==> src/rtl/draw_pkg.sv <==
// Shared types and constants for the draw command sequencer and its FIFO.
// Commands are packed so the FIFO can store them as one word.
package draw_pkg;

  localparam int VGA_W    = 160;
  localparam int VGA_H    = 120;
  localparam int COORD_XW = 8;
  localparam int COORD_YW = 7;

  typedef enum logic {
    OP_FILL   = 1'b0,
    OP_CIRCLE = 1'b1
  } op_t;

  typedef enum logic [1:0] {
    S_IDLE,
    S_LOAD,
    S_RUN,
    S_RELEASE
  } seq_state_t;

  typedef struct packed {
    op_t                 op;
    logic [2:0]          colour;
    logic [COORD_XW-1:0] cx;
    logic [COORD_YW-1:0] cy;
    logic [7:0]          r;
  } draw_cmd_t;

endpackage

==> src/rtl/cmd_fifo.sv <==
// Small synchronous FIFO of draw commands; head entry is read combinationally.
// Push is ignored when full and pop is ignored when empty.
module cmd_fifo
  import draw_pkg::*;
#(
  parameter int DEPTH = 4
) (
  input  logic      clk,
  input  logic      rst_n,
  input  logic      push,
  input  draw_cmd_t push_data,
  input  logic      pop,
  output draw_cmd_t pop_data,
  output logic      full,
  output logic      empty
);

  localparam int AW = $clog2(DEPTH);

  draw_cmd_t     mem [DEPTH];
  logic [AW-1:0] wr_ptr;
  logic [AW-1:0] rd_ptr;
  logic [AW:0]   count;
  logic          do_push;
  logic          do_pop;

  assign full     = (count == (AW+1)'(DEPTH));
  assign empty    = (count == '0);
  assign do_push  = push && !full;
  assign do_pop   = pop && !empty;
  assign pop_data = mem[rd_ptr];

  // Pointers wrap naturally because DEPTH is a power of two.
  always_ff @(posedge clk or negedge rst_n) begin
    if (!rst_n) begin
      wr_ptr <= '0;
      rd_ptr <= '0;
      count  <= '0;
    end else begin
      if (do_push) wr_ptr <= wr_ptr + 1'b1;
      if (do_pop)  rd_ptr <= rd_ptr + 1'b1;
      if (do_push && !do_pop)      count <= count + 1'b1;
      else if (do_pop && !do_push) count <= count - 1'b1;
    end
  end

  always_ff @(posedge clk) begin
    if (do_push) mem[wr_ptr] <= push_data;
  end

endmodule

==> src/rtl/draw_sequencer.sv <==
// Runs queued fill/circle commands one at a time on the two drawing engines
// and owns the VGA pixel port, forwarding only the active engine's writes.
module draw_sequencer
  import draw_pkg::*;
#(
  parameter int DEPTH   = 4,
  parameter int TIMEOUT = 32767
) (
  input  logic                clk,
  input  logic                rst_n,
  input  logic                cmd_valid,
  output logic                cmd_ready,
  input  logic                cmd_op,
  input  logic [2:0]          cmd_colour,
  input  logic [COORD_XW-1:0] cmd_cx,
  input  logic [COORD_YW-1:0] cmd_cy,
  input  logic [7:0]          cmd_r,
  output logic                fill_rst_n,
  output logic                fill_start,
  output logic [2:0]          fill_colour,
  input  logic                fill_done,
  input  logic [COORD_XW-1:0] fill_x,
  input  logic [COORD_YW-1:0] fill_y,
  input  logic                fill_plot,
  input  logic [2:0]          fill_vcolour,
  output logic                circ_rst_n,
  output logic                circ_start,
  output logic [2:0]          circ_colour,
  output logic [COORD_XW-1:0] circ_cx,
  output logic [COORD_YW-1:0] circ_cy,
  output logic [7:0]          circ_r,
  input  logic                circ_done,
  input  logic [COORD_XW-1:0] circ_x,
  input  logic [COORD_YW-1:0] circ_y,
  input  logic                circ_plot,
  input  logic [2:0]          circ_vcolour,
  output logic [COORD_XW-1:0] vga_x,
  output logic [COORD_YW-1:0] vga_y,
  output logic [2:0]          vga_colour,
  output logic                vga_plot,
  output logic                idle,
  output logic                err,
  output logic [7:0]          done_count
);

  localparam int TW = $clog2(TIMEOUT + 1);
  localparam logic [TW-1:0] T_LIMIT = TW'(TIMEOUT - 1);

  seq_state_t    state;
  seq_state_t    state_next;
  op_t           sel_op;
  logic [TW-1:0] tcount;
  draw_cmd_t     cmd_in;
  draw_cmd_t     head;
  logic          fifo_full;
  logic          fifo_empty;
  logic          pop;
  logic          sel_done;
  logic          timeout_hit;

  assign cmd_in.op     = op_t'(cmd_op);
  assign cmd_in.colour = cmd_colour;
  assign cmd_in.cx     = cmd_cx;
  assign cmd_in.cy     = cmd_cy;
  assign cmd_in.r      = cmd_r;

  cmd_fifo #(.DEPTH(DEPTH)) u_fifo (
    .clk       (clk),
    .rst_n     (rst_n),
    .push      (cmd_valid),
    .push_data (cmd_in),
    .pop       (pop),
    .pop_data  (head),
    .full      (fifo_full),
    .empty     (fifo_empty)
  );

  assign cmd_ready   = !fifo_full;
  assign idle        = fifo_empty && (state == S_IDLE);
  assign pop         = (state == S_IDLE) && !fifo_empty;
  assign sel_done    = (sel_op == OP_CIRCLE) ? circ_done : fill_done;
  // Done has priority over a timeout landing in the same cycle.
  assign timeout_hit = (state == S_RUN) && !sel_done && (tcount == T_LIMIT);

  always_ff @(posedge clk or negedge rst_n) begin
    if (!rst_n) state <= S_IDLE;
    else        state <= state_next;
  end

  always_comb begin
    state_next = state;
    case (state)
      S_IDLE:    if (!fifo_empty) state_next = S_LOAD;
      S_LOAD:    state_next = S_RUN;
      S_RUN:     if (sel_done || timeout_hit) state_next = S_RELEASE;
      S_RELEASE: state_next = S_IDLE;
      default:   state_next = S_IDLE;
    endcase
  end

  always_ff @(posedge clk or negedge rst_n) begin
    if (!rst_n) begin
      tcount     <= '0;
      err        <= 1'b0;
      done_count <= '0;
    end else begin
      if (state == S_LOAD)     tcount <= '0;
      else if (state == S_RUN) tcount <= tcount + 1'b1;
      if (timeout_hit) err <= 1'b1;
      if (state == S_RUN && sel_done) done_count <= done_count + 1'b1;
    end
  end

  // The idle engine's parameter registers are cleared so its inputs read 0.
  always_ff @(posedge clk or negedge rst_n) begin
    if (!rst_n) begin
      sel_op      <= OP_FILL;
      fill_colour <= '0;
      circ_colour <= '0;
      circ_cx     <= '0;
      circ_cy     <= '0;
      circ_r      <= '0;
    end else if (pop) begin
      sel_op <= head.op;
      if (head.op == OP_FILL) begin
        fill_colour <= head.colour;
        circ_colour <= '0;
        circ_cx     <= '0;
        circ_cy     <= '0;
        circ_r      <= '0;
      end else begin
        fill_colour <= '0;
        circ_colour <= head.colour;
        circ_cx     <= head.cx;
        circ_cy     <= head.cy;
        circ_r      <= head.r;
      end
    end
  end

  // Engines are out of reset and started only in RUN; the pixel port follows.
  always_comb begin
    fill_rst_n = 1'b0;
    fill_start = 1'b0;
    circ_rst_n = 1'b0;
    circ_start = 1'b0;
    vga_x      = '0;
    vga_y      = '0;
    vga_colour = '0;
    vga_plot   = 1'b0;
    if (state == S_RUN) begin
      if (sel_op == OP_CIRCLE) begin
        circ_rst_n = 1'b1;
        circ_start = 1'b1;
        vga_x      = circ_x;
        vga_y      = circ_y;
        vga_colour = circ_vcolour;
        vga_plot   = circ_plot;
      end else begin
        fill_rst_n = 1'b1;
        fill_start = 1'b1;
        vga_x      = fill_x;
        vga_y      = fill_y;
        vga_colour = fill_vcolour;
        vga_plot   = fill_plot;
      end
    end
  end

endmodule

==> config.mk <==
export PLATFORM = asap7
export DESIGN_NAME = draw_sequencer
export DESIGN_NICKNAME = d
export VERILOG_FILES = /design/src/rtl/draw_pkg.sv /design/src/rtl/cmd_fifo.sv /design/src/rtl/draw_sequencer.sv
export SDC_FILE = /design/constraint.sdc
export NUM_CORES = 1
export LEC_CHECK = 0
export BUFFER_PORTS_ARGS = -buffer_cell BUFx2_ASAP7_75t_R
export CAP_MARGIN = 20
export CORE_MARGIN = 2
export CORE_UTILIZATION = 57
export CORNER = TC
export CTS_CLUSTER_DIAMETER = 50
export DETAILED_ROUTE_END_ITERATION = 10
export PLACE_DENSITY = 0.83
export SYNTH_ARGS = -nofsm -noshare
export SYNTH_HDL_FRONTEND = slang
export SYNTH_SLANG_ARGS = --single-unit
==> constraint.sdc <==
# times in ps, capacitances in fF
create_clock -name clk -period 300 [get_ports clk]
set_input_delay 15 -clock clk [delete_from_list [all_inputs] [get_ports clk]]
set_output_delay 15 -clock clk [all_outputs]
set_load 5 [all_outputs]
==> results of run 1 <==
[logic make-up (layout without fill, tap and decap cells)]
family,Yosys count,in the layout,synth area share
DFF,171,171,0.469
and+or+nand+nor,271,272,0.203
other,1,63,0.000370
xor gates and xnor gates,11,11,0.0149
buffers and inverters,181,438,0.0842
AOI/OAI and AO/OA,274,274,0.228
[power breakdown]
part / internal (mW) / switching, mW / leakage, nW / total, mW
Sequential: 1.14 / 0.214 / 34.8 / 1.36
Clock: 0.408 / 0.266 / 9.38 / 0.674
Combinational: 0.978 / 0.955 / 79.7 / 1.93
Total: 2.53 / 1.43 / 124 / 3.97
[layer usage]
layer,vias to the layer above,share of wire,GRT usage
M1,3533,-,-
M7,-,0,0
M6,0,0,0
M5,0,0.018,0.0150
M2,4786,0.38,0.209
M4,60,0.11,0.0263
M3,553,0.49,0.177
[sequential cells by signal (all words and copies together) (netlist names)]
signal / flops
circ_colour: 3
circ_cx: 8
circ_cy: 7
circ_r: 8
done_count: 8
err: 1
fill_colour: 3
sel_op: 1
state: 2
tcount: 15
u_fifo.count: 3
u_fifo.mem: 108
u_fifo.rd_ptr: 2
u_fifo.wr_ptr: 2
[worst paths after layout]
check,start,end,cells after the start
worst max-delay path,sel_op,vga_y[0],6
worst min-delay path,rst_n,circ_cx[7],5
worst max register to register,tcount[6],tcount[10],5
worst min register to register,err,err,1
max in group asynchronous,rst_n,circ_cx[4],5
min in group clk,fill_done,err,6
[synth_stat cells, drive strengths merged]
| library cell | instances |
|---|---|
| AO21 | 178 |
| INV | 119 |
| NOR2 | 114 |
| DFFHQN | 108 |
| OA211 | 82 |
| DFFASRHQN | 63 |
| BUF | 62 |
| NAND2 | 56 |
| AND2 | 49 |
| AND3 | 22 |
| OR3 | 12 |
| XNOR2 | 11 |
| OR4 | 9 |
| OAI21 | 8 |
| OR2 | 4 |
| AND5 | 2 |
| AO211 | 2 |
| OA21 | 2 |
| OR5 | 2 |
| AO32 | 1 |
| AOI21 | 1 |
| NOR3 | 1 |
| TIEHI | 1 |
[final cells by class]
type,instances,area share
clock inverters,7,0.00603
multi-input cells,557,0.357
tie cells,63,0.0184
well taps,104,0.0202
flip-flops and latches,171,0.369
clock buffers,25,0.0376
inverters,119,0.0349
repair buffers,287,0.157
[per-stage QoR]
stage	hold WS [ps]	power [mW]	worst slack [ps]
floorplan	-6.16	2.86	16.9
global placement	44.8	3.11	20.3
detailed placement	44.9	3.13	16.1
CTS	0.709	3.90	-1.34
global route	0.719	4.09	-1.71
finish	-0.291	3.97	7.85
[tightest hold or removal path, stage by stage]
cell and delay, ps:
BUFx2 13, BUFx2 16, BUFx2 17, BUFx6f 14
BUFx8 39
[what timing repair did]
action,in CTS,in global routing
pin swaps,0,8
endpoints found under the setup margin,23,27
cloned,0,2
endpoints found under the hold margin,178,0
setup buffers,1,4
hold buffers,114,0
==> results by group, run 1 <==
Timing
  • Relative max-transition margin: 0.580
  • Worst-margin pin slew: 134 ps
  • Setup TNS: 0 ps
  • Final period utilization: 0.974
  • Max Slew Vio Count: 0
  • Worst clock skew: slightly below 6 ps
  • Max Fclk: 3420 MHz
  • Tmin final: 292 ps
  • Final hold violations: 1
  • # setup viols final: 0
  • Final hold slack: -0.291 ps

Final layout
  • Design Area, Final: 150 sq um
  • Layout area overhead: 26.9%
  • Fillcell total: 934
  • Antenna diodes: 0
  • Util after Layout: 0.746
  • Share of post-route cells with drive strength above 1: 0.386
  • Leading cell types in the layout, fill and taps excluded: BUFx2, AO21x1, INVx1, NOR2x1, DFFHQNx1
  • Multi-input gate area: 53.5 sq um
  • Seq. cell area: 55.4 sq um
  • Nets: 1,286
  • Non-Filler Instances: about 1,300
  • Most common library cell in the layout ignoring fill and taps: BUFx2

Floorplanning
  • Rows: 52
  • Die height: 18.4 um
  • Die Wd: 18.4 um
  • Die area: 338 sq um
  • Starting Density: 0.588
  • Area of the core: 201 sq um
  • I/O Pins: about 130

Logic synthesis
  • Yosys cell types: 28
  • Share of the synthesized area in the top cell type: 0.267
  • Synthesized area per cell: 0.130 sq um
  • Register area share after synthesis: 0.469
  • Synth area leader: DFFHQNx1
  • Top post-synthesis cells by area: DFFHQNx1, DFFASRHQNx1, AO21x1, NOR2x1, OA211x2
  • Mapped Area: about 120 sq um
  • YS warnings: 1
  • Synth Register Bits: 171
  • Mapped Cells: around 900

Clock tree
  • Clock transition at path regs: about 17 ps
  • Root Buffer: BUFx4
  • # clock sinks: 171
  • Worst-skew pair later-pin latency: about 86 ps
  • CTS tree: done
  • CTS Buffer Depth: 2
  • Cts bufs inserted: 17
  • H-Tree Level Count: 4

Drt
  • DR WL M4: 269 um
  • Length of routed wiring on M2: about 970 um
  • Routed WL per cell: 1.90 um
  • Final ANT Viol Nets: 0
  • DRC: 0
  • Vias: 8,932
  • Drt total wl: roughly 2500 um
  • Initial drt markers: 216
  • Vias per inst: 6.70
  • WL M3: about 1200 um
  • First-pass iteration count of the detailed router: 4

Status
  • Status: finished with violations
  • Failing checks: hold timing

Global routing
  • First-pass GRT wire length: 3990 um
  • Grt ovf: 0
  • Largest net degree at the start of global routing: 94
  • GRT Util Overall: 0.0879
  • Vias in the first global route: 8,095

Power
  • Pwr dens: roughly 26,000 nW/um^2
  • Leakage power: ~120 nW
  • Worst vdd ir: ~0.0091 V

Setup path
  • Worst path most repeated cell: BUFx6f
  • Crit path cell chain: BUFx6f -> BUFx6f -> AND2x2 -> AO21x1 -> AND2x2 -> BUFx6f
  • R2R setup slack: approximately 10 ps
  • CP arrival: 277 ps
  • CP delay by family, top: buffers and inverters
  • CP max-delay cell: DFFASRHQNx1
  • CP max stage delay: 61 ps
  • Worst Setup Start Kind: flop
  • Crit end category: output port
  • CP Class: flop to output port
  • CP Max Fanout: 7
  • CP bufs+invs: 3
  • Worst Path Required: 285 ps

Place
  • Dpl cells: 1,181
  • Placed Area: 133 sq um
  • Final GP Congestion: 0.554
  • HPWL after detailed placement: 1630 um
  • Port Buf Inserts: 132

Flow run
  • Max_cap viols: 0

Min path
  • HP Class: input port to async pin
Power figures use the tool's default switching activity.
==> run 2, diff against run 1 <==
--- a/config.mk
+++ b/config.mk
@@ -13,6 +13,7 @@
 export CTS_CLUSTER_DIAMETER = 50
 export DETAILED_ROUTE_END_ITERATION = 10
 export PLACE_DENSITY = 0.83
+export RECOVER_POWER = 100
 export SYNTH_ARGS = -nofsm -noshare
 export SYNTH_HDL_FRONTEND = slang
 export SYNTH_SLANG_ARGS = --single-unit
==> run 2 against run 1 <==
Against the previous run: the run now ends clean; global-route usage unchanged; clock power about the same; via count decreased by 0.79%; worst hold slack better by 3.0 ps; sequential power hardly changed; worst setup slack lost 2.9 ps.
==> results by group, run 2 (same netlist as run 1, synthesis figures left out) <==
Setup path
  • Worst R2R End: circ_cy[1]
  • CP max stage delay: 75 ps (+14 ps)
  • Crit path cell chain: BUFx6f -> NAND2x1 -> OA211x2 -> OA211x2 -> AO21x1
  • Crit end category: flop
  • Worst Setup Start Kind: flop
  • CP Max Fanout: 93 (+86)
  • Worst path most repeated cell: OA211x2
  • CP Class: flop to flop
  • Crit Reg-Reg Startpoint: u_fifo.rd_ptr[1]
  • Number of cells on the worst reg-to-reg path: 5 (unchanged)
  • CP max-delay cell: DFFASRHQNx1
  • Worst Path Required: 365 ps (+80 ps)
  • CP arrival: 360 ps (+83 ps)
  • R2R setup slack: 5 ps (-5 ps)

Final layout
  • Share of post-route cells with drive strength above 1: 0.386 (unchanged)
  • Largest regs: u_fifo.mem: 108 flops, tcount: 15 flops
  • Nets: 1,286 (unchanged)
  • Most common library cell in the layout ignoring fill and taps: BUFx2
  • Max reg flops: 108 (unchanged)
  • Leading cell types in the layout, fill and taps excluded: BUFx2, AO21x1, INVx1, NOR2x1, DFFHQNx1
  • Antenna diodes: 0 (unchanged)
  • Layout area overhead: 26.5%
  • Biggest register: u_fifo.mem
  • Non-Filler Instances: 1,333 (unchanged)

Timing
  • Worst-margin pin slew: 306 ps (+171 ps)
  • Max Slew Vio Count: 0 (unchanged)
  • # setup viols final: 0 (unchanged)
  • Final hold slack: 2.74 ps (+3.03 ps)
  • Setup TNS: 0 ps (unchanged)
  • Final hold violations: 0 (-1)
  • Tmin final: 295 ps (+2.88 ps)
  • Final period utilization: 0.983 (+0.00961)
  • Relative max-transition margin: 0.0449 (-0.535)
  • Max Fclk: 3390 MHz (-0.98%)
  • Worst clock skew: 5.91 ps (+0.151 ps)

Global routing
  • Largest net degree at the start of global routing: 94 (unchanged)
  • GRT Util Overall: 0.0879 (unchanged)
  • Grt M4 use: 0.0263 (unchanged)
  • Vias in the first global route: 8,095 (unchanged)
  • Grt M2 use: 0.209 (unchanged)
  • M3 Use GR: 0.177 (unchanged)
  • Grt ovf: 0 (unchanged)
  • Top Usage Layer GRT: M2
  • First-pass GRT wire length: 3990 um (unchanged)

Clock tree
  • CTS Buffer Depth: 2 (unchanged)
  • Root Buffer: BUFx4
  • Clock transition at path regs: 16 ps (about the same)
  • Worst-skew pair later-pin latency: 86 ps (about the same)
  • # clock sinks: 171 (unchanged)
  • H-Tree Level Count: 4 (unchanged)
  • Cts bufs inserted: 17 (unchanged)
  • CTS tree: done

Power
  • Leakage power: 123 nW (-0.77%)
  • Power, Total: 3.96 mW (-0.25%)
  • Pwr dens: 26,500 nW/um^2 (about the same)
  • Worst vdd ir: 0.00911 V (+0.25%)

Min path
  • Min-delay src: fill_done
  • Hold Path Sink: err
  • HP Class: input port to flop
  • Min-Delay Path Depth: 6

Floorplanning
  • Rows: 52 (unchanged)
  • Starting Density: 0.588 (unchanged)
  • I/O Pins: 133 (unchanged)
  • Die area: 338 sq um (unchanged)
  • Area of the core: 201 sq um (unchanged)
  • Die height: 18.4 um (unchanged)
  • Die Wd: 18.4 um (unchanged)

Drt
  • Vias per inst: 6.65 (-0.79%)
  • Initial drt markers: 197 (-8.8%)
  • Routed WL per cell: 1.89 um (-0.24%)
  • Drt total wl: 2530 um (-0.24%)
  • DRC: 0 (unchanged)
  • Vias: 8,861 (-0.79%)
  • Final ANT Viol Nets: 0 (unchanged)
  • First-pass iteration count of the detailed router: 4 (unchanged)

Place
  • HPWL after detailed placement: 1630 um (unchanged)
  • Dpl cells: 1,181 (unchanged)
  • Final GP Congestion: 0.554 (unchanged)
  • Port Buf Inserts: 132 (unchanged)

Status
  • Status: complete, no violations

Flow run
  • Max_cap viols: 0 (unchanged)
==> run 2: changes by cell type in the layout (fill, tap and decap cells not counted) <==
cell    change
BUFx8       -1
BUFx3       -8
BUFx10      -1
BUFx6f      -1
BUFx2      +11
==> run 2: final cells by class <==
class	count	area (sq um)
clock buffers	25	5.64
clock inverters	7	0.904
fillers	945	51.4
inverters	119	5.23
multi-input cells	557	53.5
flip-flops and latches	171	55.4
well taps	104	3.03
tie cells	63	2.76
repair buffers	287	23.0
==> run 2: what timing repair did <==
item / CTS / global route
hold buffers: 114 / 0
endpoints found under the hold margin: 178 / 0
gates cloned: 0 / 2
setup buffers: 1 / 4
endpoints found under the setup margin: 23 / 27
pin swaps: 0 / 8
==> run 2: worst max path at each step <==
| stage | from | end | slack (ps) | cells past startpoint |
|---|---|---|---|---|
| global route | sel_op | vga_x[2] | -2 | 6 |
| global placement | tcount[6] | tcount[10] | 20 | 5 |
| CTS | sel_op | vga_x[4] | -1 | 5 |
| floorplan | tcount[1] | tcount[8] | 17 | 5 |
| detailed placement | tcount[6] | tcount[10] | 16 | 5 |
| finish | u_fifo.rd_ptr[1] | circ_cy[1] | 5 | 5 |
==> run 2: worst max-delay path, delay by kind of cell, from the launching register on <==
kind                   cells  cell delay, ps
flip-flops                 1              75
buffers and inverters      1              53
AO/OA/AOI/OAI              3              76
AND/OR/NAND/NOR            1              36
==> run 2: per-stage QoR <==
stage	worst slack, ps	util	cell area [sq um]
finish	4.97	0.744	149
global route	-1.71	0.744	149
CTS	-1.34	0.735	148
detailed placement	16.1	0.660	133
global placement	20.3	0.660	133
floorplan	16.9	-	121
==> run 2: power by group <==
group	internal (mW)	switching, mW
sequential	1.14	0.214
clock	0.408	0.266
combinational	0.969	0.953
==> run 2: routing by layer <==
metal  vias up  wire length (um)
M1        3533                 -
M2        4718               966
M3         548              1240
M7           -                 0
M4          62               277
M5           0                45
M6           0                 0
==> run 3, diff against run 2 <==
--- a/config.mk
+++ b/config.mk
@@ -7,13 +7,13 @@
 export LEC_CHECK = 0
 export BUFFER_PORTS_ARGS = -buffer_cell BUFx2_ASAP7_75t_R
 export CAP_MARGIN = 20
-export CORE_MARGIN = 2
 export CORE_UTILIZATION = 57
 export CORNER = TC
 export CTS_CLUSTER_DIAMETER = 50
 export DETAILED_ROUTE_END_ITERATION = 10
-export PLACE_DENSITY = 0.83
+export PLACE_DENSITY = 0.89
 export RECOVER_POWER = 100
+export SETUP_SLACK_MARGIN = 40.0
 export SYNTH_ARGS = -nofsm -noshare
 export SYNTH_HDL_FRONTEND = slang
 export SYNTH_SLANG_ARGS = --single-unit
==> run 3 against run 2 <==
Against the previous run: critical endpoint is now vga_x[7]; largest power group unchanged; critical path depth up 1; register-to-register slack better by 9.7 ps; utilization up 0.12 points; largest cell class unchanged; power up 3.0%; global-route usage up 3.1 points; count of clock-buffer cells in the layout up 1; highest routed layer unchanged.
==> results by group, run 3 (same netlist as run 1, synthesis figures left out) <==
Drt
  • DRC: 0 (unchanged)
  • Drt total wl: 2770 um (+9.7%)
  • First-pass iteration count of the detailed router: 4 (unchanged)
  • Final ANT Viol Nets: 0 (unchanged)
  • Vias: 9,369 (+5.7%)
  • Routed WL per cell: 2.07 um (+9.1%)
  • Vias per inst: 6.99 (+5.2%)
  • Initial drt markers: 280 (+42%)

Min path
  • HP Class: input port to flop
  • Min-delay src: cmd_valid
  • Hold Path Sink: u_fifo.count[2]
  • Min-Delay Path Depth: 6 (unchanged)

Final layout
  • Layout area overhead: 29.6%
  • Share of post-route cells with drive strength above 1: 0.395 (+0.00897)
  • Leading cell types in the layout, fill and taps excluded: BUFx2, AO21x1, INVx1, NOR2x1, DFFHQNx1
  • Max reg flops: 108 (unchanged)
  • Most common library cell in the layout ignoring fill and taps: BUFx2
  • Nets: 1,291 (+0.39%)
  • Fillcell total: 820 (-13%)
  • Non-Filler Instances: 1,340 (+0.53%)
  • Largest regs: u_fifo.mem: 108 flops, tcount: 15 flops
  • Biggest register: u_fifo.mem
  • Design Area, Final: 153 sq um (+2.5%)
  • Antenna diodes: 0 (unchanged)

Power
  • Comb power frac: 0.506 (+0.020)
  • Sequential power share: 0.334 (-0.010)
  • P_sw: 1.48 mW (+3.5%)
  • Pwr dens: 26,600 nW/um^2 (+0.55%)
  • Switching portion of total power: 0.364 (+0.00167)
  • Internal power: 2.59 mW (+2.8%)
  • Leakage power: 132 nW (+7.7%)
  • Clock share of power: 0.160 (-0.010)
  • Worst vdd ir: 0.00917 V (+0.56%)

Setup path
  • CP Class: flop to output port
  • CP arrival: 280 ps (-80 ps)
  • Worst Setup Start Kind: flop
  • CP Max Fanout: 6 (-94%)
  • Crit end category: output port
  • R2R setup slack: 15 ps (+10 ps)
  • Crit Reg-Reg Startpoint: tcount[4]
  • Worst Path Required: 285 ps (-80 ps)
  • Number of cells on the worst reg-to-reg path: 5 (unchanged)
  • Worst R2R End: tcount[10]

Floorplanning
  • Starting Density: 0.575 (-0.0133)
  • Rows: 53 (+1.9%)
  • Die area: 269 sq um (-21%)
  • Area of the core: 206 sq um (+2.3%)
  • Die Wd: 16.4 um (-11%)
  • Die height: 16.4 um (-11%)
  • I/O Pins: 133 (unchanged)

Timing
  • Tmin final: 295 ps (+0.0327 ps)
  • Setup TNS: 0 ps (unchanged)
  • Final hold slack: 4.09 ps (+1.35 ps)
  • Max Fclk: 3390 MHz (about the same)
  • Final hold violations: 0 (unchanged)
  • Worst clock skew: 5.57 ps (-0.340 ps)
  • Final period utilization: 0.984 (about the same)
  • Worst-margin pin slew: 187 ps (-119 ps)
  • Max Slew Vio Count: 0 (unchanged)
  • RSZ-0062 raised after global routing: true
  • # setup viols final: 0 (unchanged)
  • Relative max-transition margin: 0.415 (+0.371)

Clock tree
  • # clock sinks: 171 (unchanged)
  • CTS tree: done
  • Cts bufs inserted: 17 (unchanged)
  • Clock transition at path regs: 17 ps (about the same)
  • Worst-skew pair later-pin latency: 86 ps (about the same)
  • Root Buffer: BUFx4
  • H-Tree Level Count: 4 (unchanged)
  • CTS Buffer Depth: 2 (unchanged)

Global routing
  • GRT Util Overall: 0.119 (+0.0308)
  • Vias in the first global route: 8,503 (+5.0%)
  • Largest net degree at the start of global routing: 50 (-47%)
  • Grt M4 use: 0.0281 (+0.00178)
  • Grt M2 use: 0.269 (+0.0607)
  • Grt ovf: 0 (unchanged)
  • M3 Use GR: 0.255 (+0.0781)
  • Top Usage Layer GRT: M2
  • First-pass GRT wire length: 4130 um (+3.5%)

Place
  • Placed Area: 132 sq um (-0.14%)
  • Dpl cells: 1,180 (-0.085%)
  • Final GP Congestion: 0.567 (+2.4%)
  • Port Buf Inserts: 132 (unchanged)
  • HPWL after detailed placement: 1530 um (-6.1%)

Status
  • Status: complete, no violations

Flow run
  • Max_cap viols: 0 (unchanged)
==> run 3: changes by cell type in the layout (fill, tap and decap cells not counted), moves of 6 or more <==
cell     before  now
BUFx2       238  207
BUFx6f       22   33
BUFx3        26   34
BUFx4f        3   10
BUFx12f       0    6
==> run 3: final cells by class <==
class,instances,area (sq um),area share
tie cells,63,2.76,0.0180
repair buffers,292,26.6,0.174
well taps,106,3.09,0.0202
multi-input cells,557,54.0,0.353
flip-flops and latches,171,55.4,0.362
inverters,119,5.28,0.0345
clock buffers,26,5.53,0.0361
clock inverters,6,0.510,0.00333
==> run 3: worst max-delay path, stage by stage, from the launching register on <==
cell,delay [ps]
DFFASRHQNx1,61
BUFx6f,27
BUFx6f,22
AND2x2,21
AO21x1,22
AND2x2,21
BUFx6f,19
==> run 3: power groups by stage <==
stage	clock (mW)	combinational (mW)	sequential, mW
after floorplan	0	1.52	1.36
after global placement	0	1.71	1.38
after detailed placement	0	1.74	1.39
after CTS	0.651	1.94	1.36
after global routing	0.672	2.14	1.38
final	0.651	2.06	1.36
==> run 3: worst max-delay path by stage <==
stage	startpoint	endpoint
detailed placement	tcount[8]	tcount[10]
CTS	sel_op	vga_x[7]
global placement	tcount[8]	tcount[10]
finish	sel_op	vga_x[7]
global route	sel_op	vga_x[7]
floorplan	tcount[1]	tcount[8]
==> run 3: per-layer routing <==
layer / wire [um] / up-vias
M4: 366 / 71
M1: - / 3543
M3: 1430 / 694
M2: 920 / 5061
M5: 56 / 0
M6: 0 / 0
M7: 0 / -
==> run 3: stage by stage <==
stage / total power [mW] / worst slack, ps / utilization
after floorplan: 2.88 / 19.3 / -
after global placement: 3.09 / 21.3 / 0.644
after detailed placement: 3.12 / 18.6 / 0.644
after CTS: 3.95 / 7.44 / 0.731
after global routing: 4.19 / -2.54 / 0.745
final: 4.08 / 4.94 / 0.745
==> run 3: repair_timing <==
action / in CTS / in global routing
resized for setup: 101 / 42
setup buffers: 18 / 7
hold buffers: 90 / 0
endpoints found under the hold margin: 139 / 0
pin swaps: 13 / 20
setup endpoints to repair: 164 / 141
gates cloned: 7 / 6
